`src/rtl/trace_pkg.sv`:
```
// Shared types and width helpers for the cycle trace unit.
// Holds the run-state enum and the channel-index / entry width functions.
package trace_pkg;

  typedef enum logic [1:0] {
    IDLE = 2'd0,
    RUN  = 2'd1,
    DONE = 2'd2
  } state_t;

  // A single channel still needs a 1-bit index field.
  function automatic int ch_w(input int ch);
    return (ch > 1) ? $clog2(ch) : 1;
  endfunction

  function automatic int entry_w(
    input int cw,
    input int ch,
    input int dw
  );
    return cw + ch_w(ch) + dw;
  endfunction

endpackage

```
`src/rtl/trace_fifo.sv`:
```
// Synchronous show-ahead FIFO for trace entries.
// Ports: CLK, RST_N, clr_i, push_i/din_i, pop_i, dout_o, empty_o, full_o.
module trace_fifo #(
  parameter int DEPTH = 16,
  parameter int WIDTH = 8
) (
  input  logic             CLK,
  input  logic             RST_N,
  input  logic             clr_i,
  input  logic             push_i,
  input  logic [WIDTH-1:0] din_i,
  input  logic             pop_i,
  output logic [WIDTH-1:0] dout_o,
  output logic             empty_o,
  output logic             full_o
);

  localparam int AW = $clog2(DEPTH);

  logic [AW:0]      wp_q, wp_d;
  logic [AW:0]      rp_q, rp_d;
  logic [WIDTH-1:0] mem_q [DEPTH];
  logic             do_push;
  logic             do_pop;

  assign empty_o = (wp_q == rp_q);
  assign full_o  = (wp_q[AW] != rp_q[AW]) &&
                   (wp_q[AW-1:0] == rp_q[AW-1:0]);

  // A full FIFO still accepts a push when the head leaves
  // in the same cycle; a pop on empty is ignored.
  assign do_pop  = pop_i && !empty_o;
  assign do_push = push_i && (!full_o || pop_i);

  always_comb begin
    wp_d = wp_q;
    rp_d = rp_q;
    if (clr_i) begin
      wp_d = '0;
      rp_d = '0;
    end else begin
      if (do_push) wp_d = wp_q + {{AW{1'b0}}, 1'b1};
      if (do_pop)  rp_d = rp_q + {{AW{1'b0}}, 1'b1};
    end
  end

  always_ff @(posedge CLK or negedge RST_N) begin
    if (!RST_N) begin
      wp_q <= '0;
      rp_q <= '0;
    end else begin
      wp_q <= wp_d;
      rp_q <= rp_d;
    end
  end

  always_ff @(posedge CLK) begin
    if (do_push && !clr_i) mem_q[wp_q[AW-1:0]] <= din_i;
  end

  // Storage is not reset, so mask the head while empty.
  assign dout_o = empty_o ? '0 : mem_q[rp_q[AW-1:0]];

endmodule

```
`src/rtl/cycle_trace_unit.sv`:
```
// Run-cycle counter and change tracer for up to CH pipeline signals.
// In: CLK RST_N start clear cycle_limit ch_valid ch_data rd_en.
// Out: rd_cycle rd_ch rd_data empty full drop_cnt cycle_cnt running done.
module cycle_trace_unit
  import trace_pkg::*;
#(
  parameter int CH    = 4,
  parameter int DW    = 32,
  parameter int CW    = 32,
  parameter int DEPTH = 16
) (
  input  logic                  CLK,
  input  logic                  RST_N,
  input  logic                  start,
  input  logic                  clear,
  input  logic [CW-1:0]         cycle_limit,
  input  logic [CH-1:0]         ch_valid,
  input  logic [CH*DW-1:0]      ch_data,
  input  logic                  rd_en,
  output logic [CW-1:0]         rd_cycle,
  output logic [ch_w(CH)-1:0]   rd_ch,
  output logic [DW-1:0]         rd_data,
  output logic                  empty,
  output logic                  full,
  output logic [15:0]           drop_cnt,
  output logic [CW-1:0]         cycle_cnt,
  output logic                  running,
  output logic                  done
);

  localparam int CHW = ch_w(CH);
  localparam int EW  = entry_w(CW, CH, DW);

  state_t          st_q, st_d;
  logic [CW-1:0]   cyc_q, cyc_d;
  logic [CH*DW-1:0] hist_q;
  logic [CH-1:0]   hvld_q;
  logic [CHW-1:0]  rr_q, rr_d;
  logic [15:0]     drop_q, drop_d;

  logic            last;
  logic [CH-1:0]   cand;
  logic            gnt_vld;
  logic [CHW-1:0]  gnt_idx;
  logic [DW-1:0]   gnt_data;
  logic [EW-1:0]   wdata;
  logic [EW-1:0]   rdata;

  assign last = (st_q == RUN) &&
                (cycle_limit != '0) &&
                (cyc_q == cycle_limit - CW'(1));

  always_comb begin
    st_d = st_q;
    if (clear) begin
      st_d = IDLE;
    end else begin
      unique case (st_q)
        IDLE:    if (start) st_d = RUN;
        RUN:     if (last)  st_d = DONE;
        DONE:    st_d = DONE;
        default: st_d = IDLE;
      endcase
    end
  end

  // The final RUN cycle keeps its count so DONE shows limit-1.
  always_comb begin
    cyc_d = cyc_q;
    if (clear) begin
      cyc_d = '0;
    end else if (st_q == IDLE && start) begin
      cyc_d = '0;
    end else if (st_q == RUN && !last) begin
      cyc_d = cyc_q + CW'(1);
    end
  end

  always_comb begin
    cand = '0;
    for (int i = 0; i < CH; i++) begin
      cand[i] = (st_q == RUN) && !clear && ch_valid[i] &&
                (!hvld_q[i] ||
                 ch_data[i*DW +: DW] != hist_q[i*DW +: DW]);
    end
  end

  // Round-robin: first candidate at or after rr_q wins.
  always_comb begin
    gnt_vld  = 1'b0;
    gnt_idx  = '0;
    gnt_data = '0;
    for (int k = 0; k < CH; k++) begin
      if (!gnt_vld && cand[(int'(rr_q) + k) % CH]) begin
        gnt_vld  = 1'b1;
        gnt_idx  = CHW'((int'(rr_q) + k) % CH);
        gnt_data = ch_data[((int'(rr_q) + k) % CH)*DW +: DW];
      end
    end
  end

  always_comb begin
    rr_d = rr_q;
    if (clear) begin
      rr_d = '0;
    end else if (gnt_vld) begin
      rr_d = CHW'((int'(gnt_idx) + 1) % CH);
    end
  end

  // An entry is lost only when full and the head stays put.
  always_comb begin
    drop_d = drop_q;
    if (clear) begin
      drop_d = '0;
    end else if (gnt_vld && full && !rd_en &&
                 drop_q != 16'hFFFF) begin
      drop_d = drop_q + 16'd1;
    end
  end

  always_ff @(posedge CLK or negedge RST_N) begin
    if (!RST_N) begin
      st_q   <= IDLE;
      cyc_q  <= '0;
      rr_q   <= '0;
      drop_q <= '0;
    end else begin
      st_q   <= st_d;
      cyc_q  <= cyc_d;
      rr_q   <= rr_d;
      drop_q <= drop_d;
    end
  end

  // History tracks the granted channel even if its entry drops.
  always_ff @(posedge CLK or negedge RST_N) begin
    if (!RST_N) begin
      hist_q <= '0;
      hvld_q <= '0;
    end else if (clear) begin
      hist_q <= '0;
      hvld_q <= '0;
    end else begin
      for (int i = 0; i < CH; i++) begin
        if (gnt_vld && gnt_idx == CHW'(i)) begin
          hist_q[i*DW +: DW] <= gnt_data;
          hvld_q[i]          <= 1'b1;
        end
      end
    end
  end

  assign wdata = {cyc_q, gnt_idx, gnt_data};

  trace_fifo #(
    .DEPTH (DEPTH),
    .WIDTH (EW)
  ) u_fifo (
    .CLK     (CLK),
    .RST_N   (RST_N),
    .clr_i   (clear),
    .push_i  (gnt_vld),
    .din_i   (wdata),
    .pop_i   (rd_en),
    .dout_o  (rdata),
    .empty_o (empty),
    .full_o  (full)
  );

  assign rd_cycle  = rdata[EW-1 -: CW];
  assign rd_ch     = rdata[DW +: CHW];
  assign rd_data   = rdata[DW-1:0];
  assign drop_cnt  = drop_q;
  assign cycle_cnt = cyc_q;
  assign running   = (st_q == RUN);
  assign done      = (st_q == DONE);

endmodule

```
`config.mk`:
```
export PLATFORM = ihp-sg13g2
export DESIGN_NAME = cycle_trace_unit
export DESIGN_NICKNAME = d
export VERILOG_FILES = /design/src/rtl/trace_pkg.sv /design/src/rtl/trace_fifo.sv /design/src/rtl/cycle_trace_unit.sv
export SDC_FILE = /design/constraint.sdc
export NUM_CORES = 1
export LEC_CHECK = 0
export BUFFER_PORTS_ARGS = -buffer_cell sg13g2_buf_2
export CAP_MARGIN = 25
export CORE_UTILIZATION = 60
export CTS_CLUSTER_DIAMETER = 120
export DETAILED_ROUTE_END_ITERATION = 12
export PLACE_DENSITY = 0.79
export SYNTH_ARGS = -nofsm -noshare
export SYNTH_HDL_FRONTEND = slang
export SYNTH_HIERARCHICAL = 1
export SYNTH_SLANG_ARGS = --single-unit
```
`constraint.sdc`:
```
create_clock -name CLK -period 2.8 [get_ports CLK]
set_input_delay 0.56 -clock CLK [delete_from_list [all_inputs] [get_ports CLK]]
set_output_delay 0.56 -clock CLK [all_outputs]
set_load 0.05 [all_outputs]
```
==> PnR_summary.wiki, run 1 <==
{| class="wikitable"
! Metric !! Value
|-
| Cell breakdown of the critical path || buf_2 -> xor2_1 -> nor4_2 -> nand4_1 -> or3_1 -> and2_1 -> a22oi_1 -> o21ai_1 -> buf_4 -> buf_8 -> a221oi_1 -> o21ai_1 -> buf_8 -> buf_8 -> mux2_1
|-
| Post-route core utilization || 0.724
|-
| Register-to-Register Path Depth || 14
|-
| Remaining routing DRC violations || 0
|-
| Horizontal die dimension || 479 um
|-
| Setup Crit Path Kind || in -> reg
|-
| # placed instances || 6445
|-
| Syn-to-layout area delta || 20.0%
|-
| Final Hold Viols || 0
|-
| Switching portion of total power || 0.183
|-
| Maximum clock frequency || 0.366 GHz
|-
| Fraction of the cycle the final worst path needs || 0.977
|-
| Power Dens Cells || 341 nW/um2
|-
| Height of the chip || 479 um
|-
| Final wirelength || 247000 um
|-
| Die Area || 230000 um2
|-
| Buffer depth of the longest clock path || 4
|-
| Least-Margin Pin Slew || 0.744 ns
|-
| Filler Cells Inserted || 7575
|-
| Switching power || 8.88 mW
|-
| Multi-input gate area in the final layout || 47900 um2
|-
| Overall Power || 48.4 mW
|-
| Min-delay src || hvld_q[0]$_DFFE_PN0P_
|-
| Drt first-iter violations || 2765
|-
| Count of hold buffers inserted by post-cts repair || 0
|-
| Number of storage elements in the synthesis netlist || 1250
|-
| Clock-pin slew reported for the worst setup and hold paths after clock tree synthesis || 0.02 ns
|-
| Clock tree from TritonCTS || built
|-
| Largest net degree at the start of global routing || 17
|-
| Number of antenna violations at the first check in global routing || 1
|-
| Number of warning messages in the yosys log || 4
|-
| Starting density of the core || 0.603
|-
| Top-Level Pins || 287
|-
| Biggest area contributors in the synthesized netlist || sg13g2_dfrbpq_1 (52%), sg13g2_mux2_1 (19%), sg13g2_mux4_1 (8.5%), sg13g2_buf_16 (2.9%), sg13g2_buf_1 (1.7%)
|-
| Max incr delay on CP || 0.28 ns
|-
| Leakage power || 4610 nW
|-
| Post-DP HPWL || 189000 um
|-
| Slowest stage cell, crit path || sg13g2_nor4_2
|-
| Root Driver || sg13g2_buf_16
|-
| Final antenna diode count || 0
|-
| Core region area || 196000 um2
|-
| Violated checks || max-fanout violations
|-
| Int Pwr || 39.6 mW
|-
| Unrepaired setup endpoints after global routing || true
|-
| Aggregate global-route resource usage || 0.136
|-
| Portion of total power attributed to the clock network || 0.337
|-
| Std-Cell Rows || 117
|-
| Setup violators final || 0
|-
| Fraction of power consumed by sequential logic || 0.542
|-
| Dominant cell type by count on the critical path || sg13g2_buf_8
|-
| Fraction of the yosys area taken by sequential cells || 0.517
|-
| Non-filler instance count after layout || 6657
|-
| Path class of the lowest-slack min-delay path || reg -> reg
|-
| Fin. max-slew vios || 0
|-
| Area of the mapped netlist || 118000 um2
|-
| Max-slew headroom || 0.703
|-
| Number of cells traversed by the worst hold path || 2
|-
| Placed cell area || 132000 um2
|-
| Per-cell via count in the routed design || 6.46
|-
| Biggest area consumer among synthesized cells || sg13g2_dfrbpq_1
|-
| Count of max-cap constraint violations || 0
|-
| Power share of the combinational group || 0.120
|-
| DR pass1 iterations || 5
|-
| Vias || 43000
|-
| Register-to-Register Setup Slack || 0.09 ns
|-
| Hold endpoint || hvld_q[0]$_DFFE_PN0P_
|-
| Result of the run || finished, violations left
|-
| Tmin final || 2.73 ns
|-
| Count leader, synth || sg13g2_dfrbpq_1
|-
| Via count of the first global-routing pass || 45600
|-
| Worst-case setup slack after placement || -0.548 ns
|-
| Pins over their fanout limit || 1
|-
| Data arrival time of the worst path || 3.03 ns
|-
| Seq. cell area || 61200 um2
|-
| Sort of element at the start of the critical path || input pin
|-
| Dominant delay contributor by cell family on the critical path || simple AND/OR/NAND/NOR gates
|-
| Most used standard cells in the synthesized netlist || sg13g2_dfrbpq_1 (1250), sg13g2_mux2_1 (1244), sg13g2_buf_1 (272), sg13g2_mux4_1 (264), sg13g2_o21ai_1 (169)
|-
| Layout Cell Area excl Fill || 142000 um2
|-
| Clock latency on the worst-skew pair || 0.42 ns
|-
| Synthesized instance count || 4749
|-
| Kind of capture point of the worst setup path || flop
|-
| Net count of the finished layout || 6823
|-
| Remaining global-route overflow || 0
|-
| Detail Route Antenna Nets || 0
|-
| Clock buffer count from CTS || 206
|-
| # clock sinks || 1250
|-
| Share of cells above drive strength 1 || 0.164
|-
| Count of unique library cells instantiated by Yosys || 42
|-
| Total number of tap cells || 0
|-
| CP bufs+invs || 5
|-
| Post-synthesis area per instance || 24.9 um2
|-
| Share of Yosys cell area claimed by the top area cell type || 0.517
|-
| Wire length per cell || 37.2 um
|-
| Max VDD drop || 7.08 mV
|-
| Critical R2R Capture || u_fifo/mem_q[9][21]$_DFFE_PP_
|-
| First-pass GRT wire length || 365000 um
|-
| CP max FO || 8
|-
| Gpl congestion || 0.543
|-
| Critical register-to-register path startpoint || hist_q[25]$_DFFE_PN0P_
|-
| Worst Path Required || 3.09 ns
|-
| Final setup slack of the worst path || 0.0656 ns
|-
| IO buf count || 286
|-
| Maximum level of the CTS H-tree || 5
|-
| Fin Clk Skew || 0.0161 ns
|-
| Top flip-flop cell by instance count after synthesis || sg13g2_dfrbpq_1
|}
==> power groups by stage <==
stage / Combinational, mW / Sequential, mW / Clock (mW)
2_1_floorplan: 3.68 / 26.2 / 0
3_3_place_gp: 5.58 / 26.4 / 0
3_5_place_dp: 5.68 / 26.4 / 0
4_1_cts: 5.74 / 26.3 / 16.3
5_1_grt: 6.21 / 26.3 / 17.0
6_report: 5.82 / 26.3 / 16.3
==> metal layers <==
layer   routed length, um  GRT usage  up-vias
Metal1                  -          -    21400
Metal2             126000      0.326    20200
Metal3             110000      0.222     1275
Metal4               9960    0.00512       35
Metal5                605   0.000783        -
==> through the flow <==
stage | setup TNS, ns | hold slack (ns)
2_1_floorplan | 0 | 0.262
3_3_place_gp | -238.24 | 0.279
3_5_place_dp | -286.33 | 0.278
4_1_cts | 0 | 0.284
5_1_grt | -0.0599 | 0.300
6_report | 0 | 0.282
==> cells in the final DEF, fill, tap and decap left out, types with 3 or more instances in the layout <==
| master | n |
|---|---|
| sg13g2_inv_1 | 44 |
| sg13g2_buf_8 | 245 |
| sg13g2_buf_1 | 454 |
| sg13g2_o21ai_1 | 169 |
| sg13g2_xnor2_1 | 86 |
| sg13g2_and2_1 | 51 |
| sg13g2_nand2_1 | 92 |
| sg13g2_buf_2 | 423 |
| sg13g2_nor2b_1 | 19 |
| sg13g2_tiehi | 1056 |
| sg13g2_nor3_2 | 7 |
| sg13g2_or2_1 | 6 |
| sg13g2_mux4_1 | 264 |
| sg13g2_nand2_2 | 3 |
| sg13g2_dfrbpq_1 | 1248 |
| sg13g2_nand3b_1 | 27 |
| sg13g2_nand3_1 | 66 |
| sg13g2_and3_1 | 18 |
| sg13g2_a221oi_1 | 111 |
| sg13g2_nor2_2 | 5 |
| sg13g2_nor4_2 | 12 |
| sg13g2_a21o_1 | 12 |
| sg13g2_xor2_1 | 112 |
| sg13g2_or3_1 | 20 |
| sg13g2_a22oi_1 | 84 |
| sg13g2_or4_1 | 9 |
| sg13g2_buf_16 | 247 |
| sg13g2_mux2_2 | 68 |
| sg13g2_nor3_1 | 43 |
| sg13g2_nor4_1 | 26 |
| sg13g2_and4_1 | 10 |
| sg13g2_nand4_1 | 39 |
| sg13g2_a21oi_1 | 104 |
| sg13g2_buf_4 | 70 |
| sg13g2_nor2_1 | 101 |
| sg13g2_nand2b_1 | 51 |
| sg13g2_mux2_1 | 1244 |
==> tightest hold or removal path, delay by kind of cell, from the launching register on <==
| family | cells | cell delay (ns) |
|---|---|---|
| and+or+nand+nor | 1 | 0.04 |
| AOI/OAI and AO/OA | 1 | 0.04 |
| DFF | 1 | 0.17 |
==> cell type report <==
class                      instances  share of cell area
clock buffer                     210              0.0670
sequential                      1250               0.431
multi-input combinational       2865               0.337
clock inverter                     1           0.0000383
timing repair buffer            1229               0.110
tie                             1056              0.0539
inverter                          46             0.00182
==> logic make-up (layout without fill, tap and decap cells) <==
kind of cell | after synthesis | count (layout) | synth area share
xor gates and xnor gates | 198 | 198 | 0.0243
and+or+nand+nor | 610 | 610 | 0.0492
DFF | 1250 | 1250 | 0.517
muxes | 1576 | 1576 | 0.287
buffers and inverters | 633 | 1486 | 0.0791
AOI/OAI and AO/OA | 481 | 481 | 0.0436
other | 1 | 1056 | 0.0000613
==> registers in the layout, indices dropped and copies added (netlist names) <==
signal        cells
hist_q          128
drop_cnt         16
u_fifo/rp_q       5
st_q              2
hvld_q            4
rr_q              2
u_fifo/wp_q       5
u_fifo/mem_q   1056
cycle_cnt        32
==> worst max path at each step <==
stage                     slack [ns]                  startpoint  cells after the start                        endpoint
final                           0.07                 ch_data[25]                     15   u_fifo/mem_q[9][21]$_DFFE_PP_
after global routing           -0.03  u_fifo/rp_q[2]$_DFFE_PN0P_                      8                    rd_cycle[11]
after CTS                     0.0002  u_fifo/rp_q[2]$_DFFE_PN0P_                      8                    rd_cycle[11]
after detailed placement       -0.55                 ch_data[25]                     16  u_fifo/mem_q[10][32]$_DFFE_PP_
after global placement         -0.36                 ch_data[25]                     15  u_fifo/mem_q[14][18]$_DFFE_PP_
after floorplan                 0.19                 ch_data[30]                     18   u_fifo/mem_q[5][29]$_DFFE_PP_
==> repair_timing <==
item                       4_1_cts  5_1_grt
pin swaps                        2        5
setup endpoints to repair       81       72
setup buffers                    0        1
gates resized for setup         41       41
Note: power is estimated with default switching activity, not from simulation.
==> run 2, diff against run 1 <==
Settings changed: ABC_AREA from default to 1, PLACE_DENSITY 0.79 to 0.78.
==> run 2 against run 1 <==
Net effect: the flow still finishes with violations (max-fanout violations); highest routed layer unchanged; non-clock buffer count up 729; combinational power rose to 2.7 times the previous value; die area up 10%; sequential share of layout area down 4.8 points; sequential power about the same; critical endpoint is now hist_q[10]$_DFFE_PN0P_; area after synthesis up 11%; clock skew about the same; critical path type unchanged; first-iteration DRC count up 130%; total power up 22%; utilization up 1.1 points.
==> PnR_summary.wiki, run 2 <==
{| class="wikitable"
! Metric !! Value
|-
| Std-Cell Rows || 123
|-
| Buffer depth of the longest clock path || 4
|-
| Tmin final || 2.72 ns
|-
| Per-cell via count in the routed design || 6.22
|-
| Pins over their fanout limit || 2
|-
| Leakage power || 4710 nW
|-
| # placed instances || 11200
|-
| Clock latency on the worst-skew pair || 0.43 ns
|-
| Leading cell type in the layout, fill and taps excluded || sg13g2_nand2_1
|-
| Count of hold buffers inserted by post-cts repair || 0
|-
| Power share of the combinational group || 0.268
|-
| Number of storage elements in the synthesis netlist || 1250
|-
| Setup violators final || 0
|-
| Maximum level of the CTS H-tree || 5
|-
| Top flip-flop cell by instance count after synthesis || sg13g2_dfrbpq_1
|-
| Drt first-iter violations || 6403
|-
| Register-to-Register Path Depth || 23
|-
| Biggest area consumer among synthesized cells || sg13g2_dfrbpq_1
|-
| Count of max-cap constraint violations || 0
|-
| Height of the chip || 503 um
|-
| Number of cells traversed by the worst hold path || 2
|-
| Overall Power || 59.0 mW
|-
| Largest net degree at the start of global routing || 17
|-
| Share of cells above drive strength 1 || 0.144
|-
| Detail Route Antenna Nets || 0
|-
| Number of warning messages in the yosys log || 4
|-
| Layout Cell Area excl Fill || 160000 um2
|-
| Core region area || 218000 um2
|-
| Clock-pin slew reported for the worst setup and hold paths after clock tree synthesis || 0.03 ns
|-
| Count leader, synth || sg13g2_nand2_1
|-
| Worst Path Required || 3.10 ns
|-
| Vias || 71300
|-
| Horizontal die dimension || 503 um
|-
| Filler Cells Inserted || 9693
|-
| First-pass GRT wire length || 511000 um
|-
| Register-to-Register Setup Slack || 0.15 ns
|-
| Sort of element at the start of the critical path || input pin
|-
| Synthesized instance count || 9108
|-
| Post-DP HPWL || 270000 um
|-
| Area of the mapped netlist || 132000 um2
|-
| Non-filler instance count after layout || 11500
|-
| Syn-to-layout area delta || 21.5%
|-
| Fraction of the cycle the final worst path needs || 0.972
|-
| Fraction of the yosys area taken by sequential cells || 0.465
|-
| Data arrival time of the worst path || 3.02 ns
|-
| DR pass1 iterations || 7
|-
| Setup Crit Path Kind || in -> reg
|-
| Worst-case setup slack after placement || -0.586 ns
|-
| Critical R2R Capture || u_fifo/mem_q[8][31]$_DFFE_PP_
|-
| Most used standard cells in the synthesized netlist || sg13g2_nand2_1 (2286), sg13g2_nand3_1 (1295), sg13g2_dfrbpq_1 (1250), sg13g2_o21ai_1 (904), sg13g2_inv_1 (557)
|-
| Hold endpoint || u_fifo/mem_q[0][32]$_DFFE_PP_
|-
| Wire length per cell || 30.3 um
|-
| Die Area || 253000 um2
|-
| Final wirelength || 348000 um
|-
| Count of unique library cells instantiated by Yosys || 34
|-
| Maximum clock frequency || 0.368 GHz
|-
| Final sum of negative setup slack || 0 ns
|-
| Share of Yosys cell area claimed by the top area cell type || 0.465
|-
| Remaining routing DRC violations || 0
|-
| Fin. max-slew vios || 0
|-
| CP max FO || 8
|-
| Final Hold Viols || 0
|-
| Root Driver || sg13g2_buf_16
|-
| Portion of total power attributed to the clock network || 0.280
|-
| Total number of tap cells || 0
|-
| Switching portion of total power || 0.275
|-
| Gpl congestion || 0.571
|-
| Post-route core utilization || 0.735
|-
| Min-delay src || u_fifo/mem_q[0][32]$_DFFE_PP_
|-
| Aggregate global-route resource usage || 0.172
|-
| Fraction of power consumed by sequential logic || 0.451
|-
| Clock buffer count from CTS || 206
|-
| Commonest non-fill, non-tap cells in the layout || sg13g2_nand2_1 (2277), sg13g2_nand3_1 (1295), sg13g2_dfrbpq_1 (1246), sg13g2_tiehi (1056), sg13g2_buf_1 (961)
|-
| Power Dens Cells || 369 nW/um2
|-
| Fin Clk Skew || 0.0165 ns
|-
| Flip-flop count of the largest register, all copies and words added || 1056
|-
| Biggest area contributors in the synthesized netlist || sg13g2_dfrbpq_1 (47%), sg13g2_nand2_1 (13%), sg13g2_nand3_1 (8.9%), sg13g2_o21ai_1 (6.2%), sg13g2_a21oi_1 (3.3%)
|-
| Number of antenna violations at the first check in global routing || 4
|-
| Final hold slack || 0.283 ns
|-
| Least-Margin Pin Slew || 0.541 ns
|-
| Post-synthesis area per instance || 14.5 um2
|-
| IO buf count || 286
|-
| Max-slew headroom || 0.784
|-
| Final setup slack of the worst path || 0.0791 ns
|-
| Clock tree from TritonCTS || built
|-
| Starting density of the core || 0.605
|-
| Top-Level Pins || 287
|-
| Remaining global-route overflow || 0
|-
| # clock sinks || 1250
|-
| Net count of the finished layout || 11600
|-
| Switching power || 16.2 mW
|-
| Critical register-to-register path startpoint || hist_q[41]$_DFFE_PN0P_
|-
| Path class of the lowest-slack min-delay path || reg -> reg
|-
| Violated checks || max-fanout violations
|-
| Placed cell area || 149000 um2
|-
| Max VDD drop || 25.0 mV
|-
| Result of the run || finished, violations left
|-
| Int Pwr || 42.8 mW
|-
| Via count of the first global-routing pass || 67800
|-
| Kind of capture point of the worst setup path || flop
|}
## run 2: kinds of logic after synthesis
kind of cell	share of synthesized area
DFF	0.465
and+or+nand+nor	0.301
AOI/OAI and AO/OA	0.108
muxes	0.00524
other	0.0000551
buffers and inverters	0.111
xor gates and xnor gates	0.00915
## run 2: critical path, cell delays in order
cell,delay (ns)
sg13g2_buf_2,0.06
sg13g2_inv_1,0.15
sg13g2_nor2_1,0.07
sg13g2_nor4_1,0.19
sg13g2_buf_2,0.14
sg13g2_nand4_1,0.09
sg13g2_nor3_1,0.10
sg13g2_nand3_1,0.10
sg13g2_nand3_1,0.08
sg13g2_buf_1,0.08
sg13g2_nand2b_1,0.08
sg13g2_nand2_1,0.11
sg13g2_buf_1,0.10
sg13g2_nand4_1,0.05
sg13g2_nand2_1,0.09
sg13g2_nand2b_1,0.14
sg13g2_buf_1,0.10
sg13g2_nor2_1,0.13
sg13g2_buf_2,0.14
sg13g2_buf_8,0.09
sg13g2_buf_8,0.07
sg13g2_buf_2,0.11
sg13g2_nand3_1,0.10
sg13g2_nand2_1,0.06
## run 2: worst max path at each step
stage | startpoint | end | slack [ns] | cells past startpoint
finish | ch_data[85] | hist_q[10]$_DFFE_PN0P_ | 0.08 | 24
global placement | ch_data[18] | u_fifo/mem_q[14][4]$_DFFE_PP_ | -0.27 | 22
global route | cycle_cnt[2]$_DFFE_PN0P_ | cycle_cnt[31]$_DFFE_PN0P_ | -0.008 | 17
CTS | u_fifo/rp_q[2]$_DFFE_PN0P_ | rd_cycle[4] | -0.02 | 10
detailed placement | ch_data[85] | u_fifo/mem_q[6][55]$_DFFE_PP_ | -0.59 | 24
floorplan | cycle_limit[1] | cycle_cnt[9]$_DFFE_PN0P_ | -0.04 | 26
## run 2: layout make-up
cell class	instances	area, um2	share of cell area
Tie cell	1056	7660	0.0479
Clock buffer	210	9530	0.0595
Inverter	560	3080	0.0192
Sequential cell	1250	61200	0.383
Timing Repair Buffer	1958	22400	0.140
Antenna cell	3	16.3	0.000102
Multi-Input combinational cell	6422	56000	0.350
Clock inverter	1	5.44	0.0000340
## run 2: power groups by stage
stage          clock [mW]  combinational [mW]  sequential, mW
4_1_cts              16.5                15.3            26.6
3_5_place_dp            0                15.0            26.8
5_1_grt              17.1                17.0            26.7
3_3_place_gp            0                14.7            26.8
6_report             16.5                15.8            26.6
2_1_floorplan           0                7.79            26.6
## run 2: layer usage
| metal | routed length (um) | global-route usage | vias up |
|---|---|---|---|
| Metal3 | 148000 | 0.265 | 4065 |
| Metal5 | 820 | 0.000175 | - |
| Metal2 | 164000 | 0.414 | 32800 |
| Metal1 | - | - | 34300 |
| Metal4 | 34800 | 0.0238 | 104 |
## run 2: repair_timing
action / 4_1_cts / 5_1_grt
endpoints found under the hold margin: 0 / 0
endpoints found under the setup margin: 98 / 458
setup buffers: 2 / 22
resized for setup: 117 / 99
pin swaps: 5 / 18
